<file path="src/rtl/uart_tx_fifo_ctrl.sv">
// -----------------------------------------------------------------------------
// uart_tx_fifo_ctrl
//
// Transmit-side buffer and launch controller placed directly in front of the
// UART transmitter. The host pushes bytes at up to one per clock into a
// DEPTH-entry circular FIFO. The controller drains the FIFO one frame at a
// time: it presents the byte on tx_data_o, pulses tx_start_o for one cycle,
// then waits for a rising edge on tx_done_i before launching the next byte.
// This lets software burst a whole message without polling per byte.
//
// Parameters:
//   DATA_W  byte width, must match the transmitter data input
//   DEPTH   FIFO entries, power of two, >= 2
//   ADDR_W  pointer width, log2(DEPTH)
//
// Ports:
//   clk_i       in   system clock, rising edge
//   rst_ni      in   asynchronous active-low reset, synchronous release
//   wr_en_i     in   host write strobe, accepted only when not full
//   wr_data_i   in   host byte
//   full_o      out  FIFO holds DEPTH entries
//   empty_o     out  FIFO holds no entries
//   count_o     out  stored entries, 0..DEPTH
//   tx_start_o  out  one-cycle launch pulse to the transmitter
//   tx_data_o   out  byte being transmitted, stable until completion
//   tx_done_i   in   transmitter completion (pulse or level)
//   busy_o      out  a frame is in flight
//   ovf_o       out  sticky overflow flag (optional feature)
//   ovf_clr_i   in   clears ovf_o (optional feature)
//
// Optional feature macro: UART_TXF_OVF_FLAG_EN
//   Defined   : ovf_o sets on a write attempt while full, clears on ovf_clr_i;
//               a set and clear on the same edge leaves the flag set.
//   Undefined : ovf_o is tied low and ovf_clr_i is ignored.
// -----------------------------------------------------------------------------
module uart_tx_fifo_ctrl #(
  parameter int DATA_W = 8,
  parameter int DEPTH  = 16,
  parameter int ADDR_W = 4
) (
  input  logic              clk_i,
  input  logic              rst_ni,
  input  logic              wr_en_i,
  input  logic [DATA_W-1:0] wr_data_i,
  output logic              full_o,
  output logic              empty_o,
  output logic [ADDR_W:0]   count_o,
  output logic              tx_start_o,
  output logic [DATA_W-1:0] tx_data_o,
  input  logic              tx_done_i,
  output logic              busy_o,
  output logic              ovf_o,
  input  logic              ovf_clr_i
);

  typedef enum logic [1:0] {
    ST_IDLE   = 2'd0,
    ST_LAUNCH = 2'd1,
    ST_WAIT   = 2'd2
  } state_t;

  localparam logic [ADDR_W:0]   FULL_CNT = (ADDR_W+1)'(DEPTH);
  localparam logic [ADDR_W:0]   CNT_ONE  = (ADDR_W+1)'(1);
  localparam logic [ADDR_W-1:0] PTR_ONE  = ADDR_W'(1);

  // Storage array: written on its own clock-only process so it can map onto
  // RAM; the read is registered into tx_data_q at pop time.
  logic [DATA_W-1:0] mem_q [DEPTH];

  logic [ADDR_W-1:0] wr_ptr_q, wr_ptr_d;
  logic [ADDR_W-1:0] rd_ptr_q, rd_ptr_d;
  logic [ADDR_W:0]   count_q,  count_d;
  logic              full_q;
  logic              empty_q;
  logic              done_q;
  logic              tx_start_q;
  logic [DATA_W-1:0] tx_data_q;
  logic              busy_q;
  state_t            state_q;

  logic wr_accept;
  logic pop;
  logic done_rise;

  // A write while full is dropped even if a pop happens on the same edge,
  // because full_q reflects the count before that edge.
  assign wr_accept = wr_en_i & ~full_q;

  // Pops only ever happen leaving IDLE. empty_q is the pre-edge state, so a
  // byte being written on this edge is never the one popped.
  assign pop = (state_q == ST_IDLE) & ~empty_q;

  // Only a fresh rising edge of tx_done_i ends a frame, so a level-style
  // done left high from the previous frame cannot release the next one.
  assign done_rise = tx_done_i & ~done_q;

  always_comb begin
    wr_ptr_d = wr_ptr_q;
    rd_ptr_d = rd_ptr_q;
    count_d  = count_q;
    if (wr_accept) begin
      wr_ptr_d = wr_ptr_q + PTR_ONE;
    end
    if (pop) begin
      rd_ptr_d = rd_ptr_q + PTR_ONE;
    end
    case ({wr_accept, pop})
      2'b10:   count_d = count_q + CNT_ONE;
      2'b01:   count_d = count_q - CNT_ONE;
      default: count_d = count_q;
    endcase
  end

  always_ff @(posedge clk_i) begin
    if (wr_accept) begin
      mem_q[wr_ptr_q] <= wr_data_i;
    end
  end

  // FIFO bookkeeping, completion edge detector and launch FSM. Flags are
  // registered from the next-state count so the outputs come straight off
  // flops.
  always_ff @(posedge clk_i or negedge rst_ni) begin
    if (!rst_ni) begin
      wr_ptr_q   <= '0;
      rd_ptr_q   <= '0;
      count_q    <= '0;
      full_q     <= 1'b0;
      empty_q    <= 1'b1;
      done_q     <= 1'b0;
      tx_start_q <= 1'b0;
      tx_data_q  <= '0;
      busy_q     <= 1'b0;
      state_q    <= ST_IDLE;
    end else begin
      wr_ptr_q <= wr_ptr_d;
      rd_ptr_q <= rd_ptr_d;
      count_q  <= count_d;
      full_q   <= (count_d == FULL_CNT);
      empty_q  <= (count_d == '0);
      done_q   <= tx_done_i;

      tx_start_q <= 1'b0;
      case (state_q)
        ST_IDLE: begin
          if (pop) begin
            tx_data_q  <= mem_q[rd_ptr_q];
            tx_start_q <= 1'b1;
            busy_q     <= 1'b1;
            state_q    <= ST_LAUNCH;
          end
        end
        ST_LAUNCH: begin
          // Completion is not looked at here: the transmitter has only just
          // seen the start strobe.
          state_q <= ST_WAIT;
        end
        ST_WAIT: begin
          if (done_rise) begin
            busy_q  <= 1'b0;
            state_q <= ST_IDLE;
          end
        end
        default: begin
          busy_q  <= 1'b0;
          state_q <= ST_IDLE;
        end
      endcase
    end
  end

  assign full_o     = full_q;
  assign empty_o    = empty_q;
  assign count_o    = count_q;
  assign tx_start_o = tx_start_q;
  assign tx_data_o  = tx_data_q;
  assign busy_o     = busy_q;

`ifdef UART_TXF_OVF_FLAG_EN
  logic ovf_q;

  // Set has priority over clear so an overflow coinciding with a clear is
  // never lost.
  always_ff @(posedge clk_i or negedge rst_ni) begin
    if (!rst_ni) begin
      ovf_q <= 1'b0;
    end else if (wr_en_i & full_q) begin
      ovf_q <= 1'b1;
    end else if (ovf_clr_i) begin
      ovf_q <= 1'b0;
    end
  end

  assign ovf_o = ovf_q;
`else
  logic unused_ovf_clr;

  assign unused_ovf_clr = ovf_clr_i;
  assign ovf_o          = 1'b0;
`endif

endmodule

</file>
<file path="config.mk">
export PLATFORM = ihp-sg13g2
export DESIGN_NAME = uart_tx_fifo_ctrl
export DESIGN_NICKNAME = d
export VERILOG_FILES = /design/src/rtl/uart_tx_fifo_ctrl.sv
export SDC_FILE = /design/constraint.sdc
export NUM_CORES = 1
export LEC_CHECK = 0
export BUFFER_PORTS_ARGS = -buffer_cell sg13g2_buf_4
export CAP_MARGIN = 20
export CORE_ASPECT_RATIO = 0.75
export CORE_MARGIN = 20
export CORE_UTILIZATION = 45
export DETAILED_ROUTE_END_ITERATION = 8
export PLACE_DENSITY = 0.71
export SLEW_MARGIN = 20
export SYNTH_ARGS = -nofsm -noshare
export SYNTH_HDL_FRONTEND = slang
export SYNTH_SLANG_ARGS = --single-unit
</file>
<file path="constraint.sdc">
create_clock -name clk_i -period 1.7 [get_ports clk_i]
set_input_delay 0.17 -clock clk_i [delete_from_list [all_inputs] [get_ports clk_i]]
set_output_delay 0.17 -clock clk_i [all_outputs]
set_load 0.01 [all_outputs]
</file>
======== After elaboration in Yosys (flattened, before gate mapping) ========
Memory sizes are Yosys's and may differ from the RTL's. A register that Yosys moved wholly into a read port is not among the register bits.
Cells that the tools add are included.
cells by class
  add/sub/neg operators ................... 4
  equal/unequal tests ..................... 7
  muxes and demuxes ....................... 11
  bitwise operators ....................... 7
  reduce and logical (&&, ||, !) cells .... 6
operators with widths
  operator                                                             count
  5-bit case mux with 2 select lines                                   1
  4-bit by 1-bit adder with 4-bit output (second input constant)       2
  1-bit 2-to-1 mux                                                     6
  2-bit case mux with 3 select lines                                   1
  5-bit by 1-bit adder with 5-bit output (second input constant)       1
  5-bit == test (second input constant)                                1
  5-bit zero test                                                      1
  5-bit by 1-bit subtractor with 5-bit output (second input constant)  1
  2-bit by 1-bit == test with 1-bit output (second input constant)     2
  2-bit == test (second input constant)                                2
  2-bit 2-to-1 mux                                                     2
  2-bit inequality test (second input constant)                        2
  1-bit NOT                                                            4
  2-bit AND reduction                                                  2
  1-bit AND                                                            3
  1-bit case mux with 3 select lines                                   1
  3-bit AND reduction                                                  1
  2-bit zero test                                                      1
  1-bit zero test                                                      1
storage, ports and cells
  bits in registers ....................... 20
  bits in writable memories ............... 128
  bits of input ports ..................... 13
  output and inout port bits .............. 18
  logic and storage cells ................. 45
  memories kept ........................... 1
memories
  name   depth  width  read ports  clocked after memory_dff  wr ports  RTL line  RTL
  mem_q  16     8      1           1                         1         68        logic [DATA_W-1:0] mem_q [DEPTH];

======== Depth between registers and ports, before layout ========
Gate-level depths: netlist (run 1).
  depth after elaboration ................. 5
  gate-level depth with buffers ........... 7
  mapped depth without buffers ............ 6

======== Least setup slack after synthesis (run 1) ========
OpenSTA, ideal clock, no wires.
  path type ............................... register to register
  from .................................... reg rd_ptr_q[1]
  to ...................................... reg tx_data_q[1], in the netlist tx_data_o[1] (read register of mem_q)
  setup time .............................. 0.122 ns
  arrival time ............................ 0.967 ns
  required time ........................... 1.578 ns
  slack ................................... 0.611 ns
  cell stages (with the launch flop) ...... 6
  buffers on the path ..................... 2
  clock period less this slack ............ 1.089 ns
  path through ............................ dfrbpq_1 > buf_8 > buf_4 > mux4_1 > mux4_1 > mux2_1
RTL lines
  element                 RTL line  RTL
  from (decl)             71        logic [ADDR_W-1:0] rd_ptr_q, rd_ptr_d;
  from (signal assigned)  137       rd_ptr_q <= rd_ptr_d;
  to (decl)               77        logic [DATA_W-1:0] tx_data_q;

==> flow_summary.html, run 1 <==
<table>
<tr><th>Metric</th><th>Value</th></tr>
<tr><th colspan="2">Placement</th></tr>
<tr><td>Post-placement setup slack</td><td>0.331 ns</td></tr>
<tr><td>Routability congestion estimate from global placement</td><td>0.469</td></tr>
<tr><td>I/O Buffers</td><td>28</td></tr>
<tr><td>Standard cell area after detailed placement</td><td>14400 um^2</td></tr>
<tr><td>Sum of net half-perimeters after detailed placement</td><td>16600 um</td></tr>
<tr><th colspan="2">Floorplanning</th></tr>
<tr><td>Number of tapcells</td><td>0</td></tr>
<tr><td>Die footprint</td><td>44500 um^2</td></tr>
<tr><td>Die Span Y</td><td>~190 um</td></tr>
<tr><td>Core area</td><td>about 28000 um^2</td></tr>
<tr><td>Die outline width</td><td>237 um</td></tr>
<tr><td>Number of primary I/O pins</td><td>31</td></tr>
<tr><td>FP Rows</td><td>38</td></tr>
<tr><td>Initial cell density of the core</td><td>0.464</td></tr>
<tr><th colspan="2">Drt</th></tr>
<tr><td>Number of iterations in the first detailed-routing pass</td><td>4</td></tr>
<tr><td>Metal3 wire length</td><td>around 11000 um</td></tr>
<tr><td>Vias per cell</td><td>between 5 and 6</td></tr>
<tr><td>Residual antenna-violating net count after detailed routing</td><td>0</td></tr>
<tr><td>Via count of the routed design</td><td>4332</td></tr>
<tr><td>Wire length the detailed router placed on Metal2</td><td>11500 um</td></tr>
<tr><td>Post-detailed-route DRC marker count</td><td>0</td></tr>
<tr><td>Total detailed-routing wirelength</td><td>23000 um</td></tr>
<tr><td>Routed wl Metal4</td><td>roughly 200 um</td></tr>
<tr><td>Uppermost signal routing layer after detailed routing</td><td>Metal4</td></tr>
<tr><td>Mean routed wirelength per cell</td><td>31.4 um</td></tr>
<tr><td>Initial detailed-routing violation count</td><td>135</td></tr>
<tr><th colspan="2">Clock tree</th></tr>
<tr><td>Worst-case clock buffer depth</td><td>3</td></tr>
<tr><td>CTS tree</td><td>built</td></tr>
<tr><td>Deepest level of the CTS H-tree</td><td>5</td></tr>
<tr><td>Clock insertion delay at the later pin of the skew report</td><td>0.37 ns</td></tr>
<tr><td>TritonCTS Buffers</td><td>about 50</td></tr>
<tr><td>Cells resized by post-CTS repair</td><td>0</td></tr>
<tr><td>CTS clock-pin slew for the worst setup and hold paths</td><td>0.03 ns</td></tr>
<tr><td>CTS sink count</td><td>156</td></tr>
<tr><td>Cell at the root of the clock tree</td><td>sg13g2_buf_8</td></tr>
<tr><th colspan="2">Timing</th></tr>
<tr><td>Maximum clock frequency</td><td>0.744 GHz</td></tr>
<tr><td>Relative slew margins</td><td>0.842</td></tr>
<tr><td>Final setup violation count</td><td>0</td></tr>
<tr><td>Hold WS</td><td>0.0928 ns</td></tr>
<tr><td>Number of max-fanout violations in the final report</td><td>1</td></tr>
<tr><td>Setup skew after layout</td><td>around 0.011 ns</td></tr>
<tr><td>Count of final hold-check violations</td><td>0</td></tr>
<tr><td>Setup total negative slack</td><td>0 ns</td></tr>
<tr><td>Transition time at the pin with the least slew margin</td><td>0.395 ns</td></tr>
<tr><td>Setup slack after layout</td><td>0.355 ns</td></tr>
<tr><td>Shortest clock period the worst path allows after layout</td><td>about 1.3 ns</td></tr>
<tr><td>Setup repair after global routing missed its margin</td><td>false</td></tr>
<tr><td>Final Max Tran Viols</td><td>0</td></tr>
<tr><td>Share of the clock period used by the worst path after layout</td><td>0.791</td></tr>
<tr><th colspan="2">Synth</th></tr>
<tr><td>Netlist area before placement</td><td>13100 um^2</td></tr>
<tr><td>Per-instance average area after synthesis</td><td>25.9 um^2</td></tr>
<tr><td>Total of flip-flops plus latches after synthesis</td><td>between 150 and 200</td></tr>
<tr><td>Fraction of the yosys area taken by sequential cells</td><td>0.583</td></tr>
<tr><td>Library cells used by synthesis</td><td>30</td></tr>
<tr><td>Total of warnings raised by yosys</td><td>1</td></tr>
<tr><td>Synthesized netlist cell count</td><td>507</td></tr>
<tr><th colspan="2">Critical path</th></tr>
<tr><td>Largest fanout of any net on the critical path</td><td>7</td></tr>
<tr><td>Type of origin of the critical path</td><td>register</td></tr>
<tr><td>Required time worst endpoint</td><td>1.95 ns</td></tr>
<tr><td>Capturing element type of the critical path</td><td>register</td></tr>
<tr><td>Setup CP Type</td><td>register to register</td></tr>
<tr><td>Arrival time at the worst endpoint</td><td>1.60 ns</td></tr>
<tr><td>Startpoint of the worst register-to-register path</td><td>rd_ptr_q[1]</td></tr>
<tr><td>Worst setup path startpoint</td><td>rd_ptr_q[1]</td></tr>
<tr><th colspan="2">Global route</th></tr>
<tr><td>Wire length of the first global-routing pass</td><td>approximately 35000 um</td></tr>
<tr><td>Via count of the first global-routing pass</td><td>4860</td></tr>
<tr><td>Maximum number of pins on one net before global-route repair</td><td>17</td></tr>
<tr><td>GR Overflow Total</td><td>0</td></tr>
<tr><td>Antenna violations before repair</td><td>0</td></tr>
<tr><td>Tot GR Track Use</td><td>0.0701</td></tr>
<tr><th colspan="2">Pwr</th></tr>
<tr><td>Internal power summed over all cells</td><td>12600 uW</td></tr>
<tr><td>P per Cell Area</td><td>about 1000 nW/um^2</td></tr>
<tr><td>Fraction of power consumed by sequential logic</td><td>0.499</td></tr>
<tr><td>Combinational group share of total power</td><td>0.251</td></tr>
<tr><td>Leakage power summed over all cells</td><td>0.881 uW</td></tr>
<tr><td>Peak supply drop</td><td>between 10000 and 15000 uV</td></tr>
<tr><td>Share of total power in the clock network</td><td>0.249</td></tr>
<tr><td>Switching part of the total</td><td>0.218</td></tr>
<tr><td>Switching power</td><td>3520 uW</td></tr>
<tr><th colspan="2">Worst hold path</th></tr>
<tr><td>Beginning of the worst hold path</td><td>wr_en_i</td></tr>
<tr><td>Hold Path Class</td><td>input port to register</td></tr>
<tr><th colspan="2">Run status</th></tr>
<tr><td>Failing checks</td><td>max-fanout violations</td></tr>
<tr><td>Status</td><td>complete, but fails checks</td></tr>
<tr><th colspan="2">Cells and area</th></tr>
<tr><td>Layout Nets</td><td>743</td></tr>
<tr><td>Number of antenna cells inserted</td><td>0</td></tr>
<tr><td>Area Growth Syn to Fin</td><td>22.9%</td></tr>
<tr><td>Final core utilization</td><td>0.570</td></tr>
<tr><td>Ratio of cells with drive above 1 in the final layout</td><td>0.138</td></tr>
<tr><td>Cell area after layout</td><td>16100 um^2</td></tr>
<tr><th colspan="2">Run</th></tr>
<tr><td>Total of max-cap violations</td><td>0</td></tr>
</table>
worst max-delay path: stages, from the launching register on:
cell	delay (ns)
sg13g2_dfrbpq_1	0.27
sg13g2_buf_1	0.32
sg13g2_mux4_1	0.30
sg13g2_nor2b_1	0.08
sg13g2_a21oi_1	0.12
sg13g2_nor3_1	0.06
sg13g2_nand2b_1	0.08
path summary, 6_finish.rpt:
path / end / slack, ns / depth (start not counted)
max: tx_data_o[0] / 0.36 / 6
min: wr_ptr_q[1] / 0.09 / 4
max reg2reg: tx_data_o[0] / 0.36 / 6
min reg2reg: busy_o / 0.29 / 1
max in group asynchronous: wr_ptr_q[0] / 0.84 / 4
min in group asynchronous: count_o[4] / 0.39 / 2
power by group through the flow:
stage	Combinational [uW]	Sequential [uW]	Clock (uW)
after floorplan	3170	7770	0
after global placement	3960	8010	0
after detailed placement	4040	8090	0
after CTS	4090	8060	4050
after global routing	4370	8180	4210
final	4060	8050	4020
stage by stage:
stage	instances	power, uW
after detailed placement	670	12100
after floorplan	634	10900
final	732	16100
after global placement	670	12000
after CTS	731	16200
after global routing	732	16800
state kept, by name (all words and copies together) (netlist names):
register,count
rd_ptr_q,4
mem_q,128
empty_o,1
busy_o,1
tx_start_o,1
count_o,5
wr_ptr_q,4
full_o,1
tx_data_o,8
done_q,1
state_q,2
layout by cell type, fill, tap and decap left out, types with 14 or more instances in the layout:
cell type,count
sg13g2_tiehi,128
sg13g2_buf_8,36
sg13g2_buf_4,30
sg13g2_buf_1,43
sg13g2_buf_16,16
sg13g2_dfrbpq_1,156
sg13g2_mux4_1,31
sg13g2_nor2_1,19
sg13g2_mux2_1,144
sg13g2_buf_2,14
cells by family (layout without fill, tap and decap cells):
logic type	Yosys count	after routing	synth area share
buffers and inverters	63	161	0.0448
XOR/XNOR	12	12	0.0133
other	2	129	0.00111
multiplexers	175	175	0.289
flip-flops	156	156	0.583
AO/OA/AOI/OAI	22	22	0.0169
AND/OR/NAND/NOR	77	77	0.0518
cell type report:
class | instances | area [um^2]
fill | 1403 | 12200
sequential | 156 | 7640
multi-input combinational | 286 | 4870
clock buffer | 49 | 1500
timing repair buffer | 99 | 1090
tie | 129 | 936
inverter | 9 | 50.8
clock inverter | 4 | 21.8
routing by layer:
layer / GRT usage / vias up
Metal5: 0 / -
Metal3: 0.129 / 52
Metal4: 0 / 0
Metal1: - / 2291
Metal2: 0.153 / 1989
what timing repair did:
| action | in CTS | in global routing |
|---|---|---|
| hold buffers | 8 | 1 |
| hold endpoints to repair | 18 | 1 |
| setup buffers | 0 | 0 |
Yosys cell counts:
cell	number	area, um^2
sg13g2_buf_1	25	181
sg13g2_xnor2_1	10	145
sg13g2_nand3b_1	1	12.7
sg13g2_nand2b_1	8	72.6
sg13g2_buf_4	9	131
sg13g2_a221oi_1	1	14.5
sg13g2_mux4_1	31	1180
sg13g2_inv_2	1	7.26
sg13g2_buf_8	3	70.8
sg13g2_and2_1	2	18.1
sg13g2_nor2b_2	2	25.4
sg13g2_inv_1	8	43.5
sg13g2_nor2_1	19	138
sg13g2_buf_2	17	154
sg13g2_dfrbpq_1	156	7640
sg13g2_o21ai_1	6	54.4
sg13g2_nor4_1	3	32.7
sg13g2_and4_1	2	29.0
sg13g2_xor2_1	2	29.0
sg13g2_a21oi_1	6	54.4
sg13g2_a22oi_1	9	97.6
sg13g2_tiehi	1	7.26
sg13g2_nand3_1	10	90.7
sg13g2_nor3_1	9	81.6
sg13g2_mux2_1	144	2610
sg13g2_nor2b_1	8	72.6
sg13g2_nand4_1	1	10.9
sg13g2_nand2_1	10	72.6
sg13g2_tielo	1	7.26
sg13g2_nand2_2	2	21.8
(Power assumes the default switching activity.)
==> run 2: changes to the inputs <==
- PLACE_DENSITY: 0.71 -> 0.73
- clock period: 1.7 -> 1.1 ns (I/O delays scaled with it)
==> run 2 against run 1 <==
  * The flow still finishes with violations (max-fanout violations)
  * Clock power rose by 55%
  * Sequential share of layout area fell by 1.7 points
  * Global-route usage rose by 0.073 points
  * Critical path depth rose by 1
  * Via count rose by 3.7%
  * Routed wire length rose by 1.7%
  * Power rose by 59%
  * Maximum frequency rose by 24%
  * Register-to-register slack got worse by 0.34 ns
  * Die area did not move
  * Sequential cell count did not move
  * Sequential power rose by 54%
==> flow_summary.html, run 2 (synthesized netlist as in run 1, its figures left out) <==
<table>
<tr><th>Metric</th><th>Value</th></tr>
<tr><th colspan="2">Drt</th></tr>
<tr><td>Initial detailed-routing violation count</td><td>219</td></tr>
<tr><td>Metal3 wire length</td><td>roughly 11000 um</td></tr>
<tr><td>Total detailed-routing wirelength</td><td>23400 um</td></tr>
<tr><td>Routed wl Metal4</td><td>578 um</td></tr>
<tr><td>Number of iterations in the first detailed-routing pass</td><td>4</td></tr>
<tr><td>Wire length the detailed router placed on Metal2</td><td>~12000 um</td></tr>
<tr><td>Vias per cell</td><td>5.94</td></tr>
<tr><td>Post-detailed-route DRC marker count</td><td>0</td></tr>
<tr><td>Residual antenna-violating net count after detailed routing</td><td>0</td></tr>
<tr><td>Via count of the routed design</td><td>4493</td></tr>
<tr><td>Mean routed wirelength per cell</td><td>30.9 um</td></tr>
<tr><th colspan="2">Cells and area</th></tr>
<tr><td>Area Growth Syn to Fin</td><td>27.7%</td></tr>
<tr><td>Register ranked first by flip-flop count</td><td>mem_q</td></tr>
<tr><td>Layout Nets</td><td>767</td></tr>
<tr><td>Number of antenna cells inserted</td><td>0</td></tr>
<tr><td>Most common cell after layout, fill and taps aside</td><td>sg13g2_dfrbpq_1</td></tr>
<tr><td>Commonest cells after routing, fill and taps aside</td><td>sg13g2_dfrbpq_1 (153), sg13g2_mux2_1 (141), sg13g2_tiehi (128)</td></tr>
<tr><td>Number of flip-flops in the largest register</td><td>128</td></tr>
<tr><td>Ratio of cells with drive above 1 in the final layout</td><td>0.185</td></tr>
<tr><th colspan="2">Global route</th></tr>
<tr><td>Via count of the first global-routing pass</td><td>4796</td></tr>
<tr><td>Tot GR Track Use</td><td>0.0708</td></tr>
<tr><td>GR Overflow Total</td><td>0</td></tr>
<tr><td>Maximum number of pins on one net before global-route repair</td><td>17</td></tr>
<tr><td>Wire length of the first global-routing pass</td><td>about 35000 um</td></tr>
<tr><td>Antenna violations before repair</td><td>0</td></tr>
<tr><th colspan="2">Timing</th></tr>
<tr><td>Setup skew after layout</td><td>0.00960 ns</td></tr>
<tr><td>Setup slack after layout</td><td>0.0180 ns</td></tr>
<tr><td>Number of max-fanout violations in the final report</td><td>1</td></tr>
<tr><td>Maximum clock frequency</td><td>just over 0.9 GHz</td></tr>
<tr><td>Count of final hold-check violations</td><td>0</td></tr>
<tr><td>Final Max Tran Viols</td><td>0</td></tr>
<tr><td>Transition time at the pin with the least slew margin</td><td>approximately 0.24 ns</td></tr>
<tr><td>Share of the clock period used by the worst path after layout</td><td>0.984</td></tr>
<tr><td>Hold WS</td><td>0.0336 ns</td></tr>
<tr><td>Setup repair after global routing missed its margin</td><td>true</td></tr>
<tr><td>Final setup violation count</td><td>0</td></tr>
<tr><td>Shortest clock period the worst path allows after layout</td><td>1.08 ns</td></tr>
<tr><td>Relative slew margins</td><td>0.905</td></tr>
<tr><th colspan="2">Floorplanning</th></tr>
<tr><td>Die outline width</td><td>237 um</td></tr>
<tr><td>FP Rows</td><td>38</td></tr>
<tr><td>Die Span Y</td><td>188 um</td></tr>
<tr><td>Die footprint</td><td>44500 um^2</td></tr>
<tr><td>Initial cell density of the core</td><td>0.464</td></tr>
<tr><td>Number of tapcells</td><td>0</td></tr>
<tr><td>Number of primary I/O pins</td><td>31</td></tr>
<tr><td>Core area</td><td>28300 um^2</td></tr>
<tr><th colspan="2">Critical path</th></tr>
<tr><td>Arrival time at the worst endpoint</td><td>1.33 ns</td></tr>
<tr><td>Setup CP Type</td><td>register to register</td></tr>
<tr><td>Largest fanout of any net on the critical path</td><td>8</td></tr>
<tr><td>Capturing element type of the critical path</td><td>register</td></tr>
<tr><td>Type of origin of the critical path</td><td>register</td></tr>
<tr><td>Required time worst endpoint</td><td>1.34 ns</td></tr>
<tr><th colspan="2">Pwr</th></tr>
<tr><td>P per Cell Area</td><td>around 1500 nW/um^2</td></tr>
<tr><td>Peak supply drop</td><td>32800 uV</td></tr>
<tr><td>Total Power</td><td>25600 uW</td></tr>
<tr><td>Leakage power summed over all cells</td><td>0.872 uW</td></tr>
<tr><th colspan="2">Clock tree</th></tr>
<tr><td>Deepest level of the CTS H-tree</td><td>5</td></tr>
<tr><td>Worst-case clock buffer depth</td><td>3</td></tr>
<tr><td>Cell at the root of the clock tree</td><td>sg13g2_buf_8</td></tr>
<tr><td>CTS tree</td><td>built</td></tr>
<tr><td>CTS sink count</td><td>between 150 and 200</td></tr>
<tr><td>TritonCTS Buffers</td><td>about 50</td></tr>
<tr><td>Clock insertion delay at the later pin of the skew report</td><td>0.37 ns</td></tr>
<tr><td>CTS clock-pin slew for the worst setup and hold paths</td><td>0.02 ns</td></tr>
<tr><th colspan="2">Placement</th></tr>
<tr><td>Post-placement setup slack</td><td>-0.0446 ns</td></tr>
<tr><td>Sum of net half-perimeters after detailed placement</td><td>16800 um</td></tr>
<tr><td>Routability congestion estimate from global placement</td><td>0.471</td></tr>
<tr><td>I/O Buffers</td><td>28</td></tr>
<tr><th colspan="2">Worst hold path</th></tr>
<tr><td>Hold Path Class</td><td>input port to register</td></tr>
<tr><th colspan="2">Run status</th></tr>
<tr><td>Failing checks</td><td>max-fanout violations</td></tr>
<tr><td>Status</td><td>complete, but fails checks</td></tr>
<tr><th colspan="2">Run</th></tr>
<tr><td>Total of max-cap violations</td><td>0</td></tr>
</table>
run 2: changes by cell type in the layout (fill, tap and decap cells not counted), sizes merged:
| cell | previous run | this run |
|---|---|---|
| dlygate4sd3 | 9 | 7 |
| buf | 139 | 165 |
run 2: metal layers:
metal | vias to the layer above | share of wire | global-route usage
Metal3 | 94 | 0.48 | 0.127
Metal5 | - | 0.00030 | 0
Metal2 | 2062 | 0.49 | 0.159
Metal1 | 2335 | - | -
Metal4 | 2 | 0.025 | 0
run 2: path summary, 6_finish.rpt:
kind	cells after the start	start	to	slack (ns)
max	7	full_o	mem_q[8][6]	0.02
min	4	wr_en_i	wr_ptr_q[1]	0.03
max reg2reg	7	full_o	mem_q[8][6]	0.02
min reg2reg	1	state_q[0]	busy_o	0.28
max in group asynchronous	3	rst_ni	tx_data_o[1]	0.49
min in group asynchronous	2	rst_ni	count_o[4]	0.31
run 2: final cells by class:
cell class	count	area [um^2]
fillers	1304	11500
flip-flops and latches	156	7650
multi-input cells	286	4930
repair buffers	123	1650
clock buffers	49	1500
tie cells	129	936
inverters	9	50.8
clock inverters	4	21.8
run 2: what timing repair did:
item / 4_1_cts / 5_1_grt
setup buffers: 3 / 8
endpoints found under the hold margin: 14 / 0
pin swaps: 1 / 6
resized for setup: 4 / 20
endpoints found under the setup margin: 19 / 59
hold buffers: 7 / 0
run 2: critical path, cell delays in order, from the launching register on:
cell and delay [ns]:
sg13g2_dfrbpq_2 0.19, sg13g2_nor2b_2 0.08, sg13g2_buf_2 0.10, sg13g2_nand2_2 0.08
sg13g2_buf_1 0.10, sg13g2_nor3_2 0.12, sg13g2_buf_8 0.14, sg13g2_mux2_1 0.17
run 2: power by group:
| part | switching (uW) | internal, uW | total [uW] |
|---|---|---|---|
| logic | 2640 | 4340 | 6980 |
| registers | 1050 | 11300 | 12400 |
| clock network | 1900 | 4320 | 6220 |
run 2: through the flow:
step           instances  TNS, ns  area, um^2  utilization
2_1_floorplan        634        0       14000            -
3_3_place_gp         685   -0.231       14900        0.526
3_5_place_dp         685   -0.679       14900        0.526
4_1_cts              748        0       16600        0.586
5_1_grt              756   -0.564       16700        0.592
6_report             756        0       16700        0.592
